`src/rtl/adder_sched.sv`:
```
// adder_sched: time-multiplexes one external 4-bit adder between two requesters.
// An accepted W-bit add (W = 4*NIB) is processed one nibble per cycle, least significant
// nibble first, rippling the carry through an internal register.
//
// Ports:
//   clk, rst            clock (rising edge) and asynchronous active-high reset
//   req0/req1           add requests; operands a*/b*/cin* held stable while req is high
//   gnt0/gnt1           one-cycle acceptance pulse, asserted in the accept cycle
//   busy                high while an operation is running or completing
//   add_a/add_b/add_c0  nibble operands and carry-in to the shared adder
//   add_s/add_c4        combinational sum/carry-out from the shared adder
//   done/done_id        one-cycle result pulse and the requester that owns it
//   sum/cout            result; held until overwritten by the next operation
module adder_sched #(
    parameter int unsigned NIB = 4
) (
    input  logic             clk,
    input  logic             rst,
    input  logic             req0,
    input  logic             req1,
    input  logic [4*NIB-1:0] a0,
    input  logic [4*NIB-1:0] b0,
    input  logic [4*NIB-1:0] a1,
    input  logic [4*NIB-1:0] b1,
    input  logic             cin0,
    input  logic             cin1,
    output logic             gnt0,
    output logic             gnt1,
    output logic             busy,
    output logic [3:0]       add_a,
    output logic [3:0]       add_b,
    output logic             add_c0,
    input  logic [3:0]       add_s,
    input  logic             add_c4,
    output logic             done,
    output logic             done_id,
    output logic [4*NIB-1:0] sum,
    output logic             cout
);

    localparam int unsigned W  = 4 * NIB;
    localparam int unsigned CW = (NIB > 1) ? $clog2(NIB) : 1;
    localparam logic [CW-1:0] LastNib = CW'(NIB - 1);

    typedef enum logic [1:0] {StIdle, StRun, StDone} state_e;

    state_e          state_q;
    logic [CW-1:0]   cnt_q;
    logic            carry_q;
    logic [W-1:0]    a_q;
    logic [W-1:0]    b_q;
    logic            cin_q;
    logic            id_q;       // requester of the operation in flight
    logic            last_q;     // requester served last; 1 after reset so requester 0 wins
    logic [W-1:0]    sum_q;
    logic            cout_q;
    logic            done_id_q;

    logic [CW+1:0]   nib_lsb;

    assign nib_lsb = {cnt_q, 2'b00};

    // Grants are combinational so the requester sees gnt in the cycle of its latch edge.
    // Gated by rst so nothing is granted while reset is held.
    always_comb begin
        gnt0 = 1'b0;
        gnt1 = 1'b0;
        if (!rst && state_q == StIdle) begin
            if (req0 && (!req1 || last_q)) begin
                gnt0 = 1'b1;
            end else if (req1) begin
                gnt1 = 1'b1;
            end
        end
    end

    // Shared adder operands, forced to zero outside RUN.
    always_comb begin
        add_a  = 4'h0;
        add_b  = 4'h0;
        add_c0 = 1'b0;
        if (state_q == StRun) begin
            add_a  = a_q[nib_lsb +: 4];
            add_b  = b_q[nib_lsb +: 4];
            add_c0 = (cnt_q == '0) ? cin_q : carry_q;
        end
    end

    always_ff @(posedge clk or posedge rst) begin
        if (rst) begin
            state_q   <= StIdle;
            cnt_q     <= '0;
            carry_q   <= 1'b0;
            a_q       <= '0;
            b_q       <= '0;
            cin_q     <= 1'b0;
            id_q      <= 1'b0;
            last_q    <= 1'b1;
            sum_q     <= '0;
            cout_q    <= 1'b0;
            done_id_q <= 1'b0;
        end else begin
            unique case (state_q)
                StIdle: begin
                    if (gnt0 || gnt1) begin
                        a_q     <= gnt1 ? a1 : a0;
                        b_q     <= gnt1 ? b1 : b0;
                        cin_q   <= gnt1 ? cin1 : cin0;
                        id_q    <= gnt1;
                        last_q  <= gnt1;
                        cnt_q   <= '0;
                        state_q <= StRun;
                    end
                end
                StRun: begin
                    sum_q[nib_lsb +: 4] <= add_s;
                    carry_q             <= add_c4;
                    cnt_q               <= cnt_q + 1'b1;
                    if (cnt_q == LastNib) begin
                        // Result metadata becomes visible together with the done pulse.
                        cout_q    <= add_c4;
                        done_id_q <= id_q;
                        state_q   <= StDone;
                    end
                end
                StDone: begin
                    state_q <= StIdle;
                end
                default: begin
                    state_q <= StIdle;
                end
            endcase
        end
    end

    assign busy    = (state_q != StIdle);
    assign done    = (state_q == StDone);
    assign done_id = done_id_q;
    assign sum     = sum_q;
    assign cout    = cout_q;

endmodule

```
`config.mk`:
```
export PLATFORM = asap7
export DESIGN_NAME = adder_sched
export DESIGN_NICKNAME = d
export VERILOG_FILES = /design/src/rtl/adder_sched.sv
export SDC_FILE = /design/constraint.sdc
export NUM_CORES = 1
export LEC_CHECK = 0
export BUFFER_PORTS_ARGS = -buffer_cell BUFx4_ASAP7_75t_R
export CAP_MARGIN = 30
export CORE_ASPECT_RATIO = 0.9
export CORE_MARGIN = 2
export CORE_UTILIZATION = 40
export CORNER = TC
export DETAILED_ROUTE_END_ITERATION = 6
export PLACE_DENSITY_LB_ADDON = 0.3
export SLEW_MARGIN = 25
export SYNTH_ARGS = -nofsm -noshare
export SYNTH_HDL_FRONTEND = slang
export SYNTH_SLANG_ARGS = --single-unit
export TNS_END_PERCENT = 1
```
`constraint.sdc`:
```
# times in ps, capacitances in fF
create_clock -name clk -period 410 [get_ports clk]
set_input_delay 123 -clock clk [delete_from_list [all_inputs] [get_ports clk]]
set_output_delay 123 -clock clk [all_outputs]
set_load 2 [all_outputs]
```
==> results.cfg, run 1 <==
[outcome]
status = finished clean

[grt]
track_usage_pct = 6.46
grt_pass1_vias = 3054
grt_max_degree = 39
grt_overflow = 0
grt_first_pass_wirelength_mm = 1.68

[power_and_ir_drop]
peakVddDrop_mv = 5.92
p_sw_share_pct = 34.3
cellPowerDensity_nw_per_um2 = 16500
internal_power_uw = 630
p_leak_nw = 40.4
p_total_uw = 960
pwr-share-clk_pct = 14.1
seqPwrFrac_pct = 34.6
power_switching_uw = 329
combPwrFrac_pct = 51.3

[sta]
layout_worst_path_cycle_share_pct = 96.3
fmax_ghz = 2.53
skew_ps = 3.86
period_needed_ps = 395
drv_slew = 0
finalHoldViolCount = 0
max-slew-margin-rel_pct = 57.2
rsz0062_at_grt = false
setup_viol = 0
tns_ps = 0
finalWorstSetupSlack_ps = 15.2
worstMarginPinSlew_ps = 137

[worst_setup_path]
r2r-end = b_q[0]
crit_start = state_q[1]
crit_arrival_ps = 272
required_ps = 287
r2r-start = state_q[1]
crit_type = register to primary output
critPathLaunchType = register
rrSetupSlack_ps = 113
critPathMaxFanout = 8
cp-end-kind = primary output
reg2regPathDepth = 5

[die]
dieArea_um2 = 205
io_pins = 106
core_um2 = 102
fp.dieH_um = 13.8
rows = 35
die_w_um = 14.9
initial_core_util_pct = 41.7

[cts]
clk_path_buf_depth = 2
clk_latency_ps = 60
cts.clk_slew.worst_paths_ps = 20
cts_buffers = 9
post_cts.repair.setup_buffers = 0
cts-root-buf = BUFx4
cts.sinks = 58
cts_tree = built
ctsResizeCount = 0
cts_hold_buf = 0
htree_levels = 3

[flow_run]
max_cap_viol_count = 0

[route]
drt_iter0_markers = 145
postRouteAntennaNets = 0
vias = 3255
drc_errors = 0
wl_per_cell_um = 2.16
m2_length_um = 420
dr.pass1.iters = 4
m3_length_um = 453
routed_wl_mm = 1.10
vias_per_cell = 6.41
wl_m4_um = 118

[worst_hold_path]
min_from = id_q
hold_end = done_id
hold_class = register to register
hold_depth = 1

[final_layout]
antennaDiodeCount = 0
finalNetCount = 509
final_cell_mix = BUFx4 (114), DFFASRHQNx1 (58), TIEHIx1 (58), INVx1 (56), AO222x2 (33)
area_delta_synth_final_pct = 36.8
drive_above_1_share_pct = 45.7
final_common_cell = BUFx4
nFillCells = 561

[synth]
seq_area_frac_synth_pct = 51.6
synth-seq-cells = 58
ys_warn_count = 1
avgSynthCellArea_um2 = 0.154
ys_types = 23
syn_area_um2 = 42.6
syn_inst = 276

[placed_design]
dp_hpwl_um = 854
place_congestion = 0.564
pre_cts_ws_ps = 57.6
portBuffers = 105
## layout make-up
| cell class | instances | area [µm²] | share of cell area [%] |
|---|---|---|---|
| clock inverters | 1 | 0.0729 | 0.125 |
| repair buffers | 111 | 11.4 | 19.5 |
| well taps | 70 | 2.04 | 3.50 |
| multi-input cells | 138 | 16.0 | 27.4 |
| clock buffers | 14 | 1.72 | 2.95 |
| flip-flops and latches | 58 | 22.0 | 37.7 |
| inverters | 58 | 2.57 | 4.40 |
| tie cells | 58 | 2.54 | 4.35 |
## stage by stage
step	cell area (µm²)	util (%)	hold slack (ps)	cells
2_1_floorplan	45.1	-	58.8	333
3_3_place_gp	56.5	55.3	61.7	493
3_5_place_dp	56.5	55.3	61.8	493
4_1_cts	58.3	57.1	60.1	508
5_1_grt	58.3	57.1	62.6	508
6_report	58.3	57.1	58.6	508
## critical path, cell delays in order, from the launching register on
cell and delay, ps:
DFFASRHQNx1 91, NAND2x2 35, NOR2x2 17, OA211x2 39, BUFx4 29
## metal layers
layer  track usage [%]  part of all wire, %  vias to the layer above
M2                14.0                   38                     1762
M1                   -                    -                     1223
M5                4.46                  9.6                        0
M3                10.5                   41                      199
M6                   0                    0                        0
M4                3.28                   11                       71
M7                   0                    0                        -
## power groups by stage
stage               clock [mW]  combinational (mW)  sequential (mW)
floorplan                    0               0.372            0.330
global placement             0               0.490            0.335
detailed placement           0               0.494            0.337
CTS                      0.137               0.496            0.332
global route             0.143               0.517            0.338
finish                   0.135               0.492            0.332
## worst max path at each step
stage	endpoint
after global routing	gnt1
after detailed placement	gnt1
after global placement	gnt1
after CTS	add_b[0]
after floorplan	last_q
final	gnt1
## synthesized netlist by cell type, drive strengths merged
cell	number	area share [%]
TIEHI	1	0.10
AND3	1	0.21
OR3	2	0.41
NAND2	21	4.4
BUF	21	4.8
OR2	1	0.21
NOR2	15	3.2
AND4	3	0.72
OA21	11	2.6
AND2	8	1.6
OA211	17	4.7
DFFASRHQN	58	52
INV	58	6.0
AOI21	5	1.4
AO221	1	0.34
AO222	33	14
AO21	19	3.9
OR4	1	0.24
## registers in the layout, summed over array words and instances, names as in the netlist
name / flops
sum: 16
carry_q: 1
id_q: 1
done_id: 1
a_q: 16
state_q: 2
cnt_q: 2
cout: 1
b_q: 16
last_q: 1
cin_q: 1
## cells by family after synthesis
| group | after synthesis | share of synthesized area [%] |
|---|---|---|
| buf+inv | 79 | 10.7 |
| other cells | 1 | 0.103 |
| compound gates | 86 | 26.5 |
| flops | 58 | 51.6 |
| simple gates | 52 | 11.1 |
Power figures use the tool's default switching activity.
==> run 2: changes to the inputs <==
==> constraint.sdc (replaced) <==
# times in ps, capacitances in fF
create_clock -name clk -period 410 [get_ports clk]
set_input_delay 123 -clock clk [delete_from_list [all_inputs] [get_ports clk]]
set_output_delay 123 -clock clk [all_outputs]
set_load 10 [all_outputs]
==> results.cfg, run 2 (same netlist as run 1, synthesis figures left out) <==
[die]
core_um2 = 102
fp.dieH_um = 13.8
io_pins = 106
die_w_um = 14.9
dieArea_um2 = 205
initial_core_util_pct = 41.7
rows = 35

[worst_setup_path]
path_buf_inv = 3
crit_chain = BUFx6f, INVx1, OR3x1, AOI21x1, BUFx4
crit_family = buffers and inverters
reg2regPathDepth = 5
rrSetupSlack_ps = 126
crit_type = register to primary output
cp-end-kind = primary output
required_ps = 287
critPathLaunchType = register
r2r-start = state_q[1]
r2r-end = b_q[1]
critPathMaxFanout = 38
cpPeakStageDelay_ps = 60
crit_arrival_ps = 279
critPathSlowestCell = DFFASRHQNx1

[cts]
cts.clk_slew.worst_paths_ps = 20
clk_path_buf_depth = 2
cts.sinks = 58
cts_buffers = 9
cts_tree = built
clk_latency_ps = 60
htree_levels = 3
cts-root-buf = BUFx4

[power_and_ir_drop]
power_switching_uw = 478
p_total_mw = 1.10
combPwrFrac_pct = 58.5
peakVddDrop_mv = 8.97
cellPowerDensity_nw_per_um2 = 18900
p_leak_nw = 40.6
seqPwrFrac_pct = 30.1
pwr-share-clk_pct = 11.4
p_sw_share_pct = 43.3
internal_power_uw = 624

[sta]
skew_ps = 3.56
setup_viol = 0
finalHoldViolCount = 0
rsz0062_at_grt = true
layout_worst_path_cycle_share_pct = 98.2
period_needed_ps = 402
max-slew-margin-rel_pct = 60.8
worstMarginPinSlew_ps = 125
fmax_ghz = 2.48
drv_slew = 0
finalWorstSetupSlack_ps = 7.51

[route]
dr.pass1.iters = 4
wl_per_cell_um = 2.12
postRouteAntennaNets = 0
wl_m4_um = 125
vias_per_cell = 6.37
m2_length_um = 393
drt_iter0_markers = 92
routed_wl_mm = 1.08
vias = 3261
drc_errors = 0
m3_length_um = 461

[grt]
grt-busiest-layer = M2
grt_max_degree = 39
track_usage_pct = 6.38
grt_first_pass_wirelength_mm = 1.68
use_m3_pct = 10.9
grt_use_m4_pct = 3.35
grtUsagem2_pct = 13.2
grt_overflow = 0
grt_pass1_vias = 3001

[final_layout]
finalNetCount = 512
final_cell_mix = BUFx4 (114), DFFASRHQNx1 (58), TIEHIx1 (58), INVx1 (57), AO222x2 (33)
drive_above_1_share_pct = 45.9
area_delta_synth_final_pct = 37.1
nFillCells = 529
layoutNonFillerInstCount = 512
final_common_cell = BUFx4
seqCellArea_um2 = 22.0
antennaDiodeCount = 0
multi_input_area_um2 = 16.0

[outcome]
status = finished clean

[placed_design]
place_congestion = 0.576
dp.cells = 494
pre_cts_ws_ps = 47.9
portBuffers = 105
dp_hpwl_um = 849

[worst_hold_path]
hold_class = register to register
min_from = id_q
hold_end = done_id
hold_depth = 1

[flow_run]
max_cap_viol_count = 0
==> run 2: power groups by stage <==
stage | registers [mW] | clock network [mW] | logic (mW)
finish | 0.331 | 0.126 | 0.645
global route | 0.337 | 0.132 | 0.672
floorplan | 0.330 | 0 | 0.518
CTS | 0.333 | 0.127 | 0.645
detailed placement | 0.337 | 0 | 0.644
global placement | 0.336 | 0 | 0.640
==> run 2: timing repair <==
action                                  in CTS  in global routing
hold buffers                                 0                  0
gates resized for setup                      0                  0
endpoints found under the setup margin       0                  2
setup buffers                                0                  2
==> run 2: worst max path at each step <==
stage               startpoint     end  depth (start not counted)
floorplan           state_q[0]    gnt1                          5
global placement           rst    gnt1                          4
detailed placement         rst    gnt1                          4
CTS                 state_q[1]    gnt1                          4
global route          cnt_q[1]  add_c0                          5
finish                cnt_q[1]  add_c0                          5
==> run 2: final cells by class <==
cell class,instances,area share (%)
clock buffers,12,2.35
well taps,70,3.50
inverters,58,4.37
flip-flops and latches,58,37.7
repair buffers,114,19.9
multi-input cells,138,27.4
tie cells,58,4.34
clock inverters,4,0.499
==> run 2: worst reg2reg max path, delay by kind of cell, from the launching register on <==
kind	cells	stage delay [ps]
simple gates	2	48
compound gates	2	108
flops	1	81
buf+inv	1	40
==> run 2: layer usage <==
layer | vias to the layer above | part of all wire [%]
M2 | 1738 | 36
M7 | - | 0
M5 | 2 | 9.4
M3 | 219 | 43
M4 | 72 | 12
M1 | 1230 | -
M6 | 0 | 0
==> run 2: stage by stage <==
step | instance area (µm²) | util, % | hold slack [ps] | setup TNS, ps
after floorplan | 45.1 | - | 58.8 | 0
after global placement | 56.6 | 55.4 | 61.8 | 0
after detailed placement | 56.6 | 55.4 | 61.9 | 0
after CTS | 58.2 | 57.0 | 58.2 | 0
after global routing | 58.4 | 57.2 | 59.4 | -1.16
final | 58.4 | 57.2 | 58.5 | 0
==> run 3: changes to the inputs <==
--- a/config.mk
+++ b/config.mk
@@ -8,12 +8,12 @@
 export BUFFER_PORTS_ARGS = -buffer_cell BUFx4_ASAP7_75t_R
 export CAP_MARGIN = 30
 export CORE_ASPECT_RATIO = 0.9
-export CORE_MARGIN = 2
+export CORE_MARGIN = 3
 export CORE_UTILIZATION = 40
 export CORNER = TC
 export DETAILED_ROUTE_END_ITERATION = 6
 export PLACE_DENSITY_LB_ADDON = 0.3
-export SLEW_MARGIN = 25
+export SLEW_MARGIN = 20
 export SYNTH_ARGS = -nofsm -noshare
 export SYNTH_HDL_FRONTEND = slang
 export SYNTH_SLANG_ARGS = --single-unit
==> constraint.sdc (replaced) <==
# times in ps, capacitances in fF
create_clock -name clk -period 410 [get_ports clk]
set_input_delay 82 -clock clk [delete_from_list [all_inputs] [get_ports clk]]
set_output_delay 82 -clock clk [all_outputs]
set_load 10 [all_outputs]
==> results.cfg, run 3 (same netlist as run 1, synthesis figures left out) <==
[sta]
worstMarginPinSlew_ps = 134
layout_worst_path_cycle_share_pct = 92.3
rsz0062_at_grt = false
fmax_ghz = 2.64
max-slew-margin-rel_pct = 58.1
period_needed_ps = 378
drv_slew = 0
skew_ps = 3.53
setup_viol = 0
finalWorstSetupSlack_ps = 31.7
finalHoldViolCount = 0
tns_ps = 0

[route]
postRouteAntennaNets = 0
vias = 3277
wl_per_cell_um = 2.31
dr.pass1.iters = 4
drt_iter0_markers = 146
drc_errors = 0
routed_wl_mm = 1.18
vias_per_cell = 6.44

[cts]
cts_buffers = 9
cts.clk_slew.worst_paths_ps = 21
cts.sinks = 58
clk_path_buf_depth = 2
post_cts.repair.setup_buffers = 0
cts_tree = built
cts_hold_buf = 0
htree_levels = 3
clk_latency_ps = 60
ctsResizeCount = 0
cts-root-buf = BUFx4

[grt]
grt_first_pass_wirelength_mm = 1.74
grt_max_degree = 39
grt_pass1_vias = 3014
track_usage_pct = 5.27
grt_overflow = 0

[flow_run]
max_cap_viol_count = 0

[outcome]
status = finished clean

[worst_setup_path]
crit_type = register to primary output
r2r-end = b_q[3]
critPathMaxFanout = 38
cp-end-kind = primary output
r2r-start = state_q[1]
critPathSlowestCell = BUFx3
crit_family = buffers and inverters
reg2regPathDepth = 5
rrSetupSlack_ps = 115
critPathLaunchType = register
crit_arrival_ps = 296
path_buf_inv = 3
required_ps = 328
crit_chain = BUFx3, INVx1, OR3x1, AOI21x1, BUFx4
cpPeakStageDelay_ps = 57

[placed_design]
pre_cts_ws_ps = 99.1
dp_hpwl_um = 951
portBuffers = 105
place_congestion = 0.553

[final_layout]
drive_above_1_share_pct = 45.6
nFillCells = 541
seqCellArea_um2 = 22.0
multi_input_area_um2 = 16.0
final_cell_mix = BUFx4 (114), DFFASRHQNx1 (58), TIEHIx1 (58), INVx1 (57), AO222x2 (33)
area_delta_synth_final_pct = 36.1
finalNetCount = 509
antennaDiodeCount = 0
final_common_cell = BUFx4

[die]
dieArea_um2 = 267
io_pins = 106
rows = 35
fp.dieH_um = 15.8
core_um2 = 103
die_w_um = 16.9
initial_core_util_pct = 41.5

[worst_hold_path]
min_from = add_s[3]
hold_depth = 2
hold_class = input port to register
hold_end = sum[7]

[power_and_ir_drop]
p_leak_nw = 39.9
cellPowerDensity_nw_per_um2 = 18900
peakVddDrop_mv = 7.87
-- run 3: cell type report --
cell class | instances | area share [%]
tie cells | 58 | 4.37
clock buffers | 12 | 2.31
flip-flops and latches | 58 | 37.9
inverters | 58 | 4.40
well taps | 70 | 3.52
repair buffers | 111 | 19.4
clock inverters | 4 | 0.528
multi-input cells | 138 | 27.6
-- run 3: per-layer routing --
metal,part of all wire [%],up-vias,wire [µm],track usage (%)
M1,-,1224,-,-
M2,34,1755,404,10.4
M3,39,227,458,8.27
M4,15,71,178,3.72
M5,11,0,134,4.08
M6,0,0,0,0
M7,0,-,0,0
-- run 3: where the power goes --
| group | internal [mW] | leakage [nW] | switching (mW) |
|---|---|---|---|
| clock | 0.0618 | 1.95 | 0.0612 |
| sequential | 0.281 | 9.94 | 0.0518 |
| combinational | 0.274 | 28.0 | 0.364 |
-- run 3: stage by stage --
stage               total power, mW  hold WS, ps  area (µm²)  util (%)  cells
CTS                            1.10         49.1        58.0      56.5    509
finish                         1.09         51.2        58.0      56.5    509
global route                   1.13         46.5        58.0      56.5    509
floorplan                     0.848         58.8        45.1         -    333
detailed placement            0.980         62.7        56.4      54.9    493
global placement              0.975         61.7        56.4      54.9    493
-- run 3: worst max-delay path by stage --
stage | startpoint | end | cells past startpoint
2_1_floorplan | state_q[0] | gnt1 | 5
4_1_cts | cnt_q[1] | add_c0 | 5
3_3_place_gp | cnt_q[1] | add_c0 | 5
3_5_place_dp | cnt_q[1] | add_c0 | 5
5_1_grt | cnt_q[1] | add_c0 | 5
6_report | cnt_q[1] | add_c0 | 5
